--- src/rtl/time_us_multi.sv ---
// Multi-channel microsecond timer: each channel has its own prescaler, counter, compare, capture and overflow logic.
// All outputs are registered in the CLK domain.
module time_us_multi #(
  parameter int CLK_HZ  = 50_000_000,
  parameter int TICK_HZ = 1_000_000,
  parameter int CH      = 4,
  parameter int CNT_W   = 16,
  parameter int SAT     = 0
) (
  input  logic                CLK,
  input  logic                RSTn,
  input  logic [CH-1:0]       En,
  input  logic [CH-1:0]       Clr,
  input  logic [CH-1:0]       Cap,
  input  logic [CH*CNT_W-1:0] Cmp_val,
  output logic [CH*CNT_W-1:0] Nus,
  output logic [CH*CNT_W-1:0] Cap_val,
  output logic [CH-1:0]       Cap_vld,
  output logic [CH-1:0]       Match,
  output logic [CH-1:0]       OVERFLW,
  output logic [CH-1:0]       Ovf_stky
);

  localparam int              DIV      = CLK_HZ / TICK_HZ;
  localparam int              PRE_W    = $clog2(DIV);
  localparam logic [PRE_W-1:0] PRE_LAST = PRE_W'(DIV - 1);
  localparam logic [CNT_W-1:0] MAX      = '1;
  localparam logic            SAT_MODE = (SAT != 0);

  for (genvar i = 0; i < CH; i++) begin : g_ch
    logic [PRE_W-1:0] r_pre;
    logic [CNT_W-1:0] r_cnt;
    logic [CNT_W-1:0] r_cap;
    logic             r_cap_vld;
    logic             r_match;
    logic             r_ovf;
    logic             r_stky;

    logic             w_tick;
    logic             w_at_max;
    logic             w_step;
    logic [CNT_W-1:0] w_next;
    logic [CNT_W-1:0] w_cmp;

    assign w_cmp    = Cmp_val[i*CNT_W +: CNT_W];
    assign w_tick   = En[i] & ~Clr[i] & (r_pre == PRE_LAST);
    assign w_at_max = (r_cnt == MAX);
    // A step is a tick that actually changes the count; a saturated counter at MAX never steps.
    assign w_step   = w_tick & ~(w_at_max & SAT_MODE);
    assign w_next   = r_cnt + 1'b1;

    always_ff @(posedge CLK or negedge RSTn) begin
      if (!RSTn) begin
        r_pre     <= '0;
        r_cnt     <= '0;
        r_cap     <= '0;
        r_cap_vld <= 1'b0;
        r_match   <= 1'b0;
        r_ovf     <= 1'b0;
        r_stky    <= 1'b0;
      end else begin
        r_cap_vld <= Cap[i];
        if (Cap[i]) r_cap <= En[i] ? r_cnt : '0;
        if (!En[i] || Clr[i]) begin
          r_pre   <= '0;
          r_cnt   <= '0;
          r_match <= 1'b0;
          r_ovf   <= 1'b0;
          r_stky  <= 1'b0;
        end else begin
          r_pre   <= (r_pre == PRE_LAST) ? '0 : r_pre + 1'b1;
          r_match <= w_step && (w_next == w_cmp);
          if (w_step) r_cnt <= w_next;
          if (SAT_MODE) begin
            r_ovf  <= w_step ? (w_next == MAX) : w_at_max;
            r_stky <= r_stky | (w_step && (w_next == MAX));
          end else begin
            r_ovf  <= w_tick & w_at_max;
            r_stky <= r_stky | (w_tick & w_at_max);
          end
        end
      end
    end

    assign Nus[i*CNT_W +: CNT_W]     = r_cnt;
    assign Cap_val[i*CNT_W +: CNT_W] = r_cap;
    assign Cap_vld[i]                = r_cap_vld;
    assign Match[i]                  = r_match;
    assign OVERFLW[i]                = r_ovf;
    assign Ovf_stky[i]               = r_stky;
  end

endmodule

--- config.mk ---
export PLATFORM = ihp-sg13g2
export DESIGN_NAME = time_us_multi
export DESIGN_NICKNAME = d
export VERILOG_FILES = /design/src/rtl/time_us_multi.sv
export SDC_FILE = /design/constraint.sdc
export NUM_CORES = 1
export LEC_CHECK = 0
export ABC_AREA = 1
export BUFFER_PORTS_ARGS = -buffer_cell sg13g2_buf_2
export CAP_MARGIN = 5
export CORE_ASPECT_RATIO = 1.2
export CORE_UTILIZATION = 55
export DETAILED_ROUTE_END_ITERATION = 8
export GPL_TIMING_DRIVEN = 0
export HOLD_SLACK_MARGIN = 0.03
export PLACE_DENSITY_LB_ADDON = 0.05
export SLEW_MARGIN = 0
export SYNTH_ARGS = -nofsm -noshare
export SYNTH_HDL_FRONTEND = slang
export SYNTH_SLANG_ARGS = --single-unit
--- constraint.sdc ---
create_clock -name CLK -period 1.84 [get_ports CLK]
set_input_delay 0.368 -clock CLK [delete_from_list [all_inputs] [get_ports CLK]]
set_output_delay 0.368 -clock CLK [all_outputs]
set_load 0.05 [all_outputs]
Word level (Yosys, flattened, before mapping)
Cells that the tools add are included.

Flip-flop bits (word level): 168. Bits of input ports: 78. Word-level logic and storage cells: 116. Output and inout port bits: 144.

Multiplexer cells: 32. Reductions and logical operators: 16. Equality and inequality tests: 12. Bitwise logic cells: 20. Add/subtract/negate cells: 8.

Operators by type and width (number): 2-to-1 mux 16 bit (12); adder 16 x 1 -> 16 bit (second input constant) (4); equality test 16 bit (4); equality test 16 bit (second input constant) (4); 2-to-1 mux 6 bit (8); adder 6 x 1 -> 6 bit (second input constant) (4); equality test 6 bit (second input constant) (4); bitwise AND 1 bit (12); 2-to-1 mux 1 bit (12); nonzero test 2 bit (4); logical AND 1 bit (4); zero test 1 bit (4); logical OR 1 bit (4); inverter 1 bit (4); OR 1 bit (4).

Depth between registers and ports, before layout
Gate-level depths: netlist of run 1.

Word-level depth: 6. Depth in mapped cells: 16. Mapped depth without buffers: 15.

Worst setup path before layout of run 1
Ideal clock, no wire load.

Path kind: register to register. Start: register g_ch[1].r_cnt[0]. End: register g_ch[1].r_match. Path slack: -0.029 ns. Cell stages (with the launch flop): 15. Library setup time: 0.127 ns. Data arrival time: 1.742 ns. Buffers on the path: 2. Clock period less this slack: 1.869 ns. Required time: 1.713 ns. Path through: dfrbpq_1 > buf_8 > nand3_1 > nor2_2 > nand4_1 > buf_2 > nor3_2 > nand3_1 > nor2_2 > nand3_1 > nand2b_1 > nand2_1 > nand2_1 > nand3_1 > nor3_2.

Cells in the longest elaborated chain, start to end: 4.

RTL lines: start, declared (line 32) `logic [CNT_W-1:0] r_cnt;`; start signal, assigned (line 73) `if (w_step) r_cnt <= w_next;`; adder 16 x 1 -> 16 bit (line 50) `assign w_next = r_cnt + 1'b1;`; equality test 16 bit (line 72) `r_match <= w_step && (w_next == w_cmp);`; logical AND 1 bit (line 72); 2-to-1 mux 1 bit (line 64) `if (!En[i] || Clr[i]) begin`; end signal, assigned (line 72); end, declared (line 35) `logic r_match;`.

No other way between the ends. A chain may end at the register's enable or synchronous reset.

Worst setup path after layout of run 1
Start: register g_ch[2].r_cnt[0]. End: register g_ch[2].r_match.

Cells in the longest elaborated chain, start to end: 4.

RTL lines (line): start, declared (32); start signal, assigned (73); adder 16 x 1 -> 16 bit (50); equality test 16 bit (72); logical AND 1 bit (72); 2-to-1 mux 1 bit (64); end signal, assigned (72); end, declared (35).

No other way between the ends.

==> flow_summary.json, run 1 <==
{
  "status": "finished with violations",
  "violations": "fanout limit",
  "antenna_found_initial": 0,
  "critPathLaunchType": "flip-flop",
  "max_slew_margin": 0.868,
  "cts_buffer_depth": 3,
  "critical_path_class": "flip-flop to flip-flop",
  "p_leak_nw": 608,
  "grt_usage": 0.109,
  "crit_required_ps": 2090,
  "hold_violations": 0,
  "timing.critical_path.mode_cell": "nand2_1",
  "nNetsFinal": 1487,
  "slowest_delay_ps": 200,
  "synth.distinct_cells": 26,
  "drv_fanout": 1,
  "die_x_um": 188,
  "post-place-ws_ps": -265,
  "drc": 0,
  "synth_top_area_cell": "dfrbpq_1",
  "setup_tns_ps": 0,
  "via_count": 7915,
  "ys_seq_area_frac": 0.534,
  "setup_viol": 0,
  "core_um2": 27600,
  "io_pins": 222,
  "start_util": 0.558,
  "die_h_um": 218,
  "syn-num-nets": 1100,
  "finalWirelength_um": 34200,
  "min_period_over_period": 0.969,
  "tightest_slew_ps": 330,
  "maxCapViolCount": 0,
  "dpl.cell_count": 1291,
  "gr-total-overflow": 0,
  "synth-seq-cells": 168,
  "cp.buffers_inverters": 2,
  "dp_hpwl_um": 26300,
  "cts_tree": "done",
  "clkSinkCount": 168,
  "routedWlPerCell_um": 24.2,
  "slew_viol_final": 0,
  "utilization": 0.721,
  "cp-end-kind": "flip-flop",
  "grt_pass1_wl_um": 52100,
  "num_tap_cells": 0,
  "final_cells": 1416,
  "fillers": 1303,
  "port-buffer-count": 219,
  "power_w": 0.00907,
  "num_rows": 48,
  "powerDensity_nw_per_um2": 456,
  "via_per_inst": 5.59,
  "drt-pass1-iter-count": 4,
  "post-route-min-period_ps": 1780,
  "clk_pin_slew_ps": 30,
  "cp_max_fo": 6,
  "crit_slowest_cell": "nand4_1",
  "die-area_um2": 41000,
  "cp_cell_sequence": "buf_8, nand2_1, nor3_2, nand3_1, nor2b_1, nand4_1, buf_1, nand2_1, nand2_1, nand2_1, nand2_1, nor2b_1, nand3_1, nor2_1, nand3_1, nor2b_1",
  "ant_nets": 0,
  "gp_congestion": 0.553,
  "antenna_cells": 0,
  "htree_num_levels": 5,
  "grt_pass1_vias": 7903,
  "grt_setup_unrepaired": "true",
  "first_iter_violations": 375,
  "syn_inst": 1022,
  "cts_root_buf": "buf_8",
  "arrival_ps": 2030,
  "critPathTopFamily": "simple AND/OR/NAND/NOR gates",
  "drive_gt1_frac": 0.228,
  "final.setup_skew_ps": 6.92,
  "clock_latency_ps": 370,
  "area_delta_synth_final_pct": 29.3,
  "min-delay-path-class": "input pin to flip-flop",
  "syn_area_per_cell_um2": 15.1,
  "synth_top_area_share": 0.534,
  "ys_top_cells_by_area": "dfrbpq_1, nand2_1, o21ai_1, nand3_1, inv_1",
  "netlist_area_um2": 15400,
  "yosys_warnings": 1,
  "grt_start_max_net_pins": 17,
  "setup_slack_ps": 57.8,
  "max_freq_mhz": 561,
  "numCtsBuffers": 49,
  "vdd_drop_max_mv": 6.42
}
## layout make-up
cell class                 count  area [µm²]  area share
multi-input combinational    678        6160       0.310
timing repair buffer         337        2860       0.144
inverter                     127         695      0.0349
buffer                        48         383      0.0192
clock inverter                 8        43.5     0.00219
sequential                   168        8250       0.414
clock buffer                  50        1510      0.0759
## Yosys cell counts
cell type	count
o21ai_1	132
a22oi_1	1
nor4_1	1
buf_8	3
nor2b_1	20
inv_1	126
dfrbpq_1	168
nand2_2	3
buf_2	1
or2_1	5
nor2_1	62
nand2b_1	21
nand2_1	211
and2_1	5
nand3_1	81
inv_2	1
xor2_1	16
nand3b_1	8
buf_1	45
nor2_2	5
xnor2_1	35
a21oi_1	20
a21o_1	4
nor3_1	28
nand4_1	13
nor3_2	7
## repair_timing
item | 4_1_cts | 5_1_grt
setup endpoints to repair | 10 | 19
setup buffers | 11 | 57
pin swaps | 10 | 49
hold buffers | 0 | 0
resized for setup | 0 | 29
## worst paths after layout
check	start	slack, ps	to	depth (start not counted)
max in group asynchronous	RSTn	660	g_ch[2].r_cap[0]	5
max	g_ch[2].r_cnt[0]	60	g_ch[2].r_match	16
min	Cap[1]	100	g_ch[1].r_cap_vld	1
min in group asynchronous	RSTn	520	g_ch[3].r_cap[13]	3
max reg2reg	g_ch[2].r_cnt[0]	60	g_ch[2].r_match	16
min reg2reg	g_ch[0].r_cap[7]	290	g_ch[0].r_cap[7]	2
## metrics by stage
| step | hold WS [ps] | cell area, µm² |
|---|---|---|
| 2_1_floorplan | 257 | 15400 |
| 3_3_place_gp | 277 | 17400 |
| 3_5_place_dp | 280 | 17800 |
| 4_1_cts | 78.2 | 19400 |
| 5_1_grt | 66.4 | 19900 |
| 6_report | 99.3 | 19900 |
## sequential cells by signal (all words and copies together) (netlist names)
register and flops:
g_ch.r_cnt 64, g_ch.r_ovf 4, g_ch.r_cap 64, g_ch.r_match 4, g_ch.r_stky 4, g_ch.r_cap_vld 4, g_ch.r_pre 24
## cells by family (layout without fill, tap and decap cells)
group | Yosys count | after routing | share of synthesized area
buffers and inverters | 176 | 570 | 0.0714
and+or+nand+nor | 470 | 470 | 0.253
xor gates and xnor gates | 51 | 51 | 0.0481
DFF | 168 | 168 | 0.534
AOI/OAI and AO/OA | 157 | 157 | 0.0936
## cells in the final DEF, fill, tap and decap left out, drive strengths merged
| cell | n |
|---|---|
| nand3 | 81 |
| nor2b | 20 |
| a22oi | 1 |
| xor2 | 16 |
| o21ai | 132 |
| nor2 | 67 |
| and2 | 5 |
| dfrbpq | 168 |
| or2 | 5 |
| xnor2 | 35 |
| inv | 135 |
| nor4 | 1 |
| nand3b | 8 |
| nand4 | 13 |
| nand2 | 214 |
| nand2b | 21 |
| buf | 435 |
| a21oi | 20 |
| a21o | 4 |
| nor3 | 35 |
## layer usage
layer	routed length (µm)	part of all wire	global-route usage	up-vias
Metal5	20	0.00058	0	-
Metal4	1170	0.034	0.000873	5
Metal3	15400	0.45	0.176	188
Metal2	17600	0.51	0.268	3526
Metal1	-	-	-	4196
## power by group
| group | switching, W | total [W] | internal [W] |
|---|---|---|---|
| Sequential | 0.00000810 | 0.00497 | 0.00496 |
| Combinational | 0.000198 | 0.000319 | 0.000120 |
| Clock | 0.00119 | 0.00378 | 0.00260 |
| Total | 0.00139 | 0.00907 | 0.00768 |
No activity file was read; power rests on OpenSTA's default activity.
==> run 2, diff against run 1 <==
==> constraint.sdc (replaced) <==
create_clock -name CLK -period 2 [get_ports CLK]
set_input_delay 0.4 -clock CLK [delete_from_list [all_inputs] [get_ports CLK]]
set_output_delay 0.4 -clock CLK [all_outputs]
set_load 0.05 [all_outputs]
==> flow_summary.json, run 2 (same netlist as run 1, synthesis figures left out) <==
{
  "grt_start_max_net_pins": 17,
  "via_count": 7735,
  "cp_max_fo": 5,
  "drive_gt1_frac": 0.216,
  "critical_path_class": "flip-flop to flip-flop",
  "num_rows": 48,
  "via_per_inst": 5.58,
  "die-area_um2": 41000,
  "io_pins": 222,
  "routedWlPerCell_um": 24.3,
  "max_freq_mhz": 526,
  "drt-pass1-iter-count": 5,
  "final_cells": 1386,
  "grt_setup_unrepaired": "true",
  "dp_hpwl_um": 26300,
  "crit_start": "g_ch[0].r_cnt[0]",
  "clkSinkCount": 168,
  "cts_hold_buf": 0,
  "ant_nets": 0,
  "arrival_ps": 2140,
  "post-route-min-period_ps": 1900,
  "area_delta_synth_final_pct": 27.4,
  "r2r-start": "g_ch[0].r_cnt[0]",
  "grt_usage": 0.107,
  "die_h_um": 218,
  "tightest_slew_ps": 342,
  "holdWs_ps": 127,
  "min-delay-path-class": "input pin to flip-flop",
  "p_leak_nw": 621,
  "drc": 0,
  "core_um2": 27600,
  "powerDensity_nw_per_um2": 425,
  "final_cell_mix": "buf_2, nand2_1, dfrbpq_1, inv_1, o21ai_1",
  "hold_violations": 0,
  "cts_buffer_depth": 3,
  "final.setup_skew_ps": 5.98,
  "critPathLaunchType": "flip-flop",
  "hp-start": "Cap[3]",
  "violations": "fanout limit",
  "cts_tree": "done",
  "max_slew_margin": 0.864,
  "nNetsFinal": 1458,
  "vdd_drop_max_mv": 7.48,
  "antenna_found_initial": 0,
  "die_x_um": 188,
  "clk_pin_slew_ps": 30,
  "status": "finished with violations",
  "port-buffer-count": 219,
  "grt_pass1_wl_um": 50700,
  "cp-end-kind": "flip-flop",
  "dpl.cell_count": 1292,
  "numCtsBuffers": 49,
  "crit_required_ps": 2240,
  "start_util": 0.558,
  "first_iter_violations": 394,
  "grt_pass1_vias": 7603,
  "gr-total-overflow": 0,
  "drv_fanout": 1,
  "setup_viol": 0,
  "utilization": 0.711,
  "num_tap_cells": 0,
  "antenna_cells": 0,
  "maxCapViolCount": 0,
  "cts_root_buf": "buf_8",
  "top_regs": "g_ch.r_cap x64, g_ch.r_cnt x64, g_ch.r_pre x24",
  "gp_congestion": 0.556,
  "htree_num_levels": 5,
  "finalWirelength_um": 33700,
  "slew_viol_final": 0,
  "min_period_over_period": 0.950,
  "clock_latency_ps": 370,
  "layout_commonest_cell": "buf_2"
}
## run 2: area by class of cell
cell class                      instances  area (µm²)
Sequential cell                       168        8240
Multi-Input combinational cell        678        6090
Fill cell                            1348        7990
Clock inverter                          8        43.5
Buffer                                 49         406
Inverter                              127         693
Clock buffer                           49        1500
Timing Repair Buffer                  307        2650
## run 2: per-layer routing
metal   vias up  track usage  wire length, µm
Metal5        -            0                0
Metal3      153        0.171            15200
Metal1     4148            -                -
Metal4        0     0.000655              744
Metal2     3434        0.266            17700
## run 2: final timing paths
kind | depth (start not counted) | endpoint | slack [ps]
min in group asynchronous | 3 | g_ch[2].r_cap[1] | 560
max in group asynchronous | 6 | g_ch[1].r_cap[10] | 600
setup / recovery | 15 | g_ch[0].r_match | 100
hold reg to reg | 2 | g_ch[3].r_cap[0] | 290
setup reg to reg | 15 | g_ch[0].r_match | 100
hold / removal | 1 | g_ch[3].r_cap_vld | 130
## run 2: report_power, final
group          total, W  internal, W  switching (W)
sequential      0.00457      0.00457     0.00000721
clock           0.00348      0.00238        0.00110
combinational  0.000288     0.000108       0.000180
## run 2: repair_timing
| item | CTS | global route |
|---|---|---|
| gates cloned | 0 | 0 |
| setup endpoints to repair | 4 | 20 |
| pin swaps | 2 | 17 |
| setup buffers | 4 | 33 |
| resized for setup | 0 | 6 |
## run 2: critical path, stage by stage (launching register included)
cell and delay [ps]:
dfrbpq_2 210, nand3_1 80, buf_4 100, nor2_2 100, nand4_1 150, buf_1 120
nor2_2 90, nand4_1 140, buf_4 120, nor3_2 160, inv_2 60, o21ai_1 140
nand2_2 100, nand2_2 40, nand3_1 80, nor2_1 80
## run 2: metrics by stage
stage / total power (W) / setup WS, ps / instance area [µm²] / TNS [ps]
final: 0.00834 / 99.3 / 19600 / 0
after global routing: 0.00855 / -51.1 / 19600 / -58.5
after CTS: 0.00838 / -10.5 / 19300 / -10.5
after detailed placement: 0.00490 / -194 / 17800 / -312
after global placement: 0.00489 / -722 / 17400 / -112220
after floorplan: 0.00474 / 131 / 15400 / 0
